[config.mk]
export PLATFORM = asap7
export DESIGN_NAME = debounce_switch_bank
export DESIGN_NICKNAME = d
export VERILOG_FILES = /design/src/rtl/debounce_switch_bank.sv
export SDC_FILE = /design/constraint.sdc
export NUM_CORES = 1
export LEC_CHECK = 0
export BUFFER_PORTS_ARGS = -buffer_cell BUFx2_ASAP7_75t_R
export CORE_MARGIN = 1
export CORE_UTILIZATION = 46
export CORNER = TC
export DETAILED_ROUTE_END_ITERATION = 12
export PLACE_DENSITY = 0.67
export SYNTH_ARGS = -nofsm -noshare
export SYNTH_HDL_FRONTEND = slang
export SYNTH_SLANG_ARGS = --single-unit
export TNS_END_PERCENT = 5
[constraint.sdc]
# times in ps, capacitances in fF
create_clock -name i_clk -period 385 [get_ports i_clk]
set_input_delay 19.25 -clock i_clk [delete_from_list [all_inputs] [get_ports i_clk]]
set_output_delay 19.25 -clock i_clk [all_outputs]
set_load 1 [all_outputs]
[src/rtl/debounce_switch_bank.sv]
// Multi-channel switch debouncer: 2-flop synchroniser plus per-channel persistence filter with press/release pulses.
// Optional long-press detection is built only when DEBOUNCE_LONGPRESS_EN is defined; otherwise o_long is tied low.
module debounce_switch_bank #(
  parameter int                NUM_CH         = 4,
  parameter int                DEBOUNCE_LIMIT = 250000,
  parameter logic [NUM_CH-1:0] INIT_STATE     = '0,
  parameter int                LONG_LIMIT     = 25000000
) (
  input  logic              i_clk,
  input  logic              i_rst,
  input  logic [NUM_CH-1:0] i_switch,
  output logic [NUM_CH-1:0] o_switch,
  output logic [NUM_CH-1:0] o_rise,
  output logic [NUM_CH-1:0] o_fall,
  output logic [NUM_CH-1:0] o_long
);

  localparam int              CNT_W    = $clog2(DEBOUNCE_LIMIT + 1);
  localparam logic [CNT_W-1:0] CNT_LAST = CNT_W'(DEBOUNCE_LIMIT - 1);

  logic [NUM_CH-1:0]            sync1_q, sync2_q;
  logic [NUM_CH-1:0]            state_q, state_d;
  logic [NUM_CH-1:0]            rise_q, rise_d;
  logic [NUM_CH-1:0]            fall_q, fall_d;
  logic [NUM_CH-1:0][CNT_W-1:0] cnt_q, cnt_d;

  // The counter only advances while the synchronised level disagrees with the
  // accepted state; the final mismatching sample commits the new level.
  always_comb begin
    state_d = state_q;
    rise_d  = '0;
    fall_d  = '0;
    cnt_d   = cnt_q;
    for (int k = 0; k < NUM_CH; k++) begin
      if (sync2_q[k] == state_q[k]) begin
        cnt_d[k] = '0;
      end else if (cnt_q[k] == CNT_LAST) begin
        cnt_d[k]   = '0;
        state_d[k] = sync2_q[k];
        rise_d[k]  = sync2_q[k];
        fall_d[k]  = ~sync2_q[k];
      end else begin
        cnt_d[k] = cnt_q[k] + 1'b1;
      end
    end
  end

  always_ff @(posedge i_clk) begin
    if (i_rst) begin
      sync1_q <= INIT_STATE;
      sync2_q <= INIT_STATE;
      state_q <= INIT_STATE;
      rise_q  <= '0;
      fall_q  <= '0;
      cnt_q   <= '0;
    end else begin
      sync1_q <= i_switch;
      sync2_q <= sync1_q;
      state_q <= state_d;
      rise_q  <= rise_d;
      fall_q  <= fall_d;
      cnt_q   <= cnt_d;
    end
  end

  assign o_switch = state_q;
  assign o_rise   = rise_q;
  assign o_fall   = fall_q;

`ifdef DEBOUNCE_LONGPRESS_EN
  localparam int               HOLD_W   = $clog2(LONG_LIMIT + 1);
  localparam logic [HOLD_W-1:0] HOLD_MAX = HOLD_W'(LONG_LIMIT);

  logic [NUM_CH-1:0][HOLD_W-1:0] hold_q, hold_d;
  logic [NUM_CH-1:0]             long_q, long_d;

  // Hold counter parks at HOLD_MAX so the pulse fires once per press.
  always_comb begin
    hold_d = hold_q;
    long_d = '0;
    for (int k = 0; k < NUM_CH; k++) begin
      if (!state_q[k]) begin
        hold_d[k] = '0;
      end else if (hold_q[k] != HOLD_MAX) begin
        hold_d[k] = hold_q[k] + 1'b1;
        long_d[k] = (hold_d[k] == HOLD_MAX);
      end
    end
  end

  always_ff @(posedge i_clk) begin
    if (i_rst) begin
      hold_q <= '0;
      long_q <= '0;
    end else begin
      hold_q <= hold_d;
      long_q <= long_d;
    end
  end

  assign o_long = long_q;
`else
  assign o_long = '0;
`endif

endmodule

==> impl_metrics.tcl <==
set metrics [dict create \
    outcome "complete, no violations" \
    drt-pass1-iter-count 3 \
    p_comb_frac 0.023 \
    multiInputGateArea_sq_um 30.9 \
    rr_endpoint "cnt_q[15]" \
    power_switching_mw 0.0999 \
    pwr-share-clk 0.343 \
    total_power_mw 0.447 \
    die_x_um 13.5 \
    ys_seq_elements 92 \
    drt_iter0_markers 96 \
    via_count 3732 \
    cts_setup_buffers 0 \
    synth_seq_area_share 0.440 \
    arrival_ps 377 \
    period_share 0.813 \
    start_util 0.470 \
    power_density_mw_per_mm2 6760 \
    routed_via_density 6.70 \
    async_flop_share 0 \
    ff2ff_path_depth 4 \
    fin_area_sq_um 66.2 \
    register_area_sq_um 26.8 \
    grt_pass1_vias 3556 \
    port_buffers 17 \
    rsz0062_at_grt "false" \
    coreArea_sq_um 130 \
    overflow 0 \
    netSwitchingFraction 0.223 \
    drc 0 \
    crit-reg2reg-launch "cnt_q[0]" \
    tightest_slew_ps 99.8 \
    fp.dieArea_sq_um 183 \
    slew_viol_final 0 \
    grt_pass1_wl_um 1500 \
    ir_drop_v 0.00184 \
    clk_pin_slew_ps 27 \
    crit_type "reg -> reg" \
    crit_required_ps 449 \
    hold_path.class "in -> reg" \
    htreeDepth 3 \
    final.min_clock_period_ps 313 \
    start_kind "flop" \
    cp-end-kind "flop" \
    wl_per_cell_um 1.59 \
    wl_m4_um 45 \
    highest_layer "M5" \
    hold_slack_ps 1.62 \
    post_cts_resized 0 \
    grt_max_degree 18 \
    numCtsBuffers 9 \
    slew_headroom 0.688 \
    ioPinCount 22 \
    hold_buffers 10 \
    reg2reg_slack_ps 72 \
    synthCells 439 \
    endpoint "cnt_q[15]" \
    grt_usage 0.0622 \
    clkLatencyLatePin_ps 65 \
    p_seq_frac 0.633 \
    n_fill_cell 682 \
    final-instance-count-excl-fill 557 \
    m3_length_um 432 \
    wl_m2_um 387 \
    hpwl_um 634 \
    routed_wl_um 888 \
    fmax_mhz 3200 \
    fp-row-count 42 \
    dp_cells 529 \
    fin_skew_ps 3.99 \
    cap_violations 0 \
    worstPathMaxFanout 17 \
    synth.distinct_cells 30 \
    yosys-top-cells-area "DFFHQNx1, OR4x1, AND3x1" \
    p_int_mw 0.347 \
    cp-startpoint "cnt_q[0]" \
    ant_nets 0 \
    antennaDiodeCount 0 \
    die_y_um 13.5 \
    finalNetCount 474 \
    place_congestion 0.513 \
    finalSetupTns_ps 0 \
    drive_gt1_frac 0.254 \
    p_leak_nw 56.0 \
    hold_viol_final 0 \
    clock_sinks 92 \
    ys.flop_type "DFFHQNx1" \
    cts_tree "done" \
    place_area_sq_um 63.8 \
    mappedNetlistArea_sq_um 61.0 \
    postSynthAreaPerCell_sq_um 0.139 \
    cts_root_buf "BUFx4" \
    synth_top_cell_by_area "DFFHQNx1" \
    final-setup-viol-count 0 \
    synthToLayoutAreaGrowth_pct 8.48 \
    synth_top_area_share 0.440 \
    clk_path_buf_depth 2 \
    yosysWarnings 1 \
]
[worst min-delay path by stage]
stage | from | endpoint | slack [ps] | cells after the start
4_1_cts | i_rst | sync2_q[2] | 0.4 | 4
3_5_place_dp | i_rst | sync2_q[1] | 42 | 2
5_1_grt | i_rst | sync2_q[2] | 0.02 | 4
6_report | i_rst | sync2_q[1] | 2 | 4
3_3_place_gp | i_rst | sync2_q[2] | 42 | 2
2_1_floorplan | i_rst | sync2_q[0] | 15 | 1
[routing by layer]
layer | GRT usage | vias to the layer above
M1 | - | 1589
M2 | 0.140 | 1995
M3 | 0.124 | 123
M4 | 0.0161 | 25
M5 | 0.0238 | 0
M6 | 0 | 0
M7 | 0 | -
[synthesized netlist by cell type, types with 8 or more instances]
cell type / instances
DFFHQNx1: 92
INVx1: 45
AND3x1: 32
NAND2x1: 30
OR4x1: 29
OR3x1: 28
NOR2x1: 26
AND4x1: 23
BUFx2: 15
OAI21x1: 15
XNOR2x2: 14
AND2x2: 12
OR5x1: 11
XOR2x2: 10
NOR3x1: 8
OR2x2: 8
[critical path, stage by stage, from the launching register on]
cell and delay (ps):
DFFHQNx1 76, OR5x1 68, OR5x1 60, OA21x2 54
OA211x2 53
[logic make-up (layout without fill, tap and decap cells)]
logic type / Yosys count / count (layout) / share of synthesized area
AND/OR/NAND/NOR: 221 / 221 / 0.351
AO/OA/AOI/OAI: 39 / 39 / 0.0913
other: 1 / 4 / 0.000717
XOR/XNOR: 24 / 24 / 0.0631
flip-flops: 92 / 92 / 0.440
buffers and inverters: 62 / 93 / 0.0540
[stage by stage]
step           utilization  setup WS, ps
2_1_floorplan            -           107
3_3_place_gp         0.491          78.8
3_5_place_dp         0.491          74.6
4_1_cts              0.509          71.8
5_1_grt              0.510          60.5
6_report             0.510          72.0
[cell type report]
cell class,instances,share of cell area
multi-input combinational,284,0.466
sequential,92,0.405
tap,84,0.0370
timing repair buffer,32,0.0359
inverter,45,0.0297
clock buffer,13,0.0196
clock inverter,3,0.00374
tie,4,0.00264
[cells in the final DEF, fill, tap and decap left out]
cell type / synthesis / final
BUFx4f: 0 / 2
AOI21x1: 1 / 1
DFFHQNx1: 92 / 92
INVx3: 0 / 2
OR2x2: 8 / 8
AO31x2: 7 / 7
AO21x1: 4 / 4
TIELOx1: 1 / 4
OA21x2: 4 / 4
AOI211x1: 1 / 1
BUFx2: 15 / 31
OR3x1: 28 / 28
OA211x2: 4 / 4
OAI21x1: 15 / 15
NAND2x1: 30 / 30
NOR2x1: 26 / 26
INVx5: 0 / 1
XNOR2x2: 14 / 14
AND5x1: 4 / 4
BUFx4: 0 / 9
AND4x1: 23 / 23
AND2x4: 4 / 4
AND3x1: 32 / 32
NOR3x1: 8 / 8
BUFx3: 1 / 3
OR5x1: 11 / 11
OA31x2: 2 / 2
XOR2x2: 10 / 10
OA221x2: 1 / 1
AND2x2: 12 / 12
INVx1: 45 / 45
AND3x2: 6 / 6
OR4x1: 29 / 29
[state kept, by name (all words and copies together), names as in the netlist]
register / flops
o_switch: 4
sync1_q: 4
o_fall: 4
sync2_q: 4
cnt_q: 72
o_rise: 4
[power groups by stage]
stage / Sequential (mW) / Combinational (mW) / Clock [mW]
finish: 0.283 / 0.0104 / 0.154
global route: 0.283 / 0.0110 / 0.165
CTS: 0.283 / 0.0102 / 0.157
detailed placement: 0.296 / 0.00848 / 0
global placement: 0.296 / 0.00843 / 0
floorplan: 0.296 / 0.00768 / 0
(Power assumes the default switching activity.)
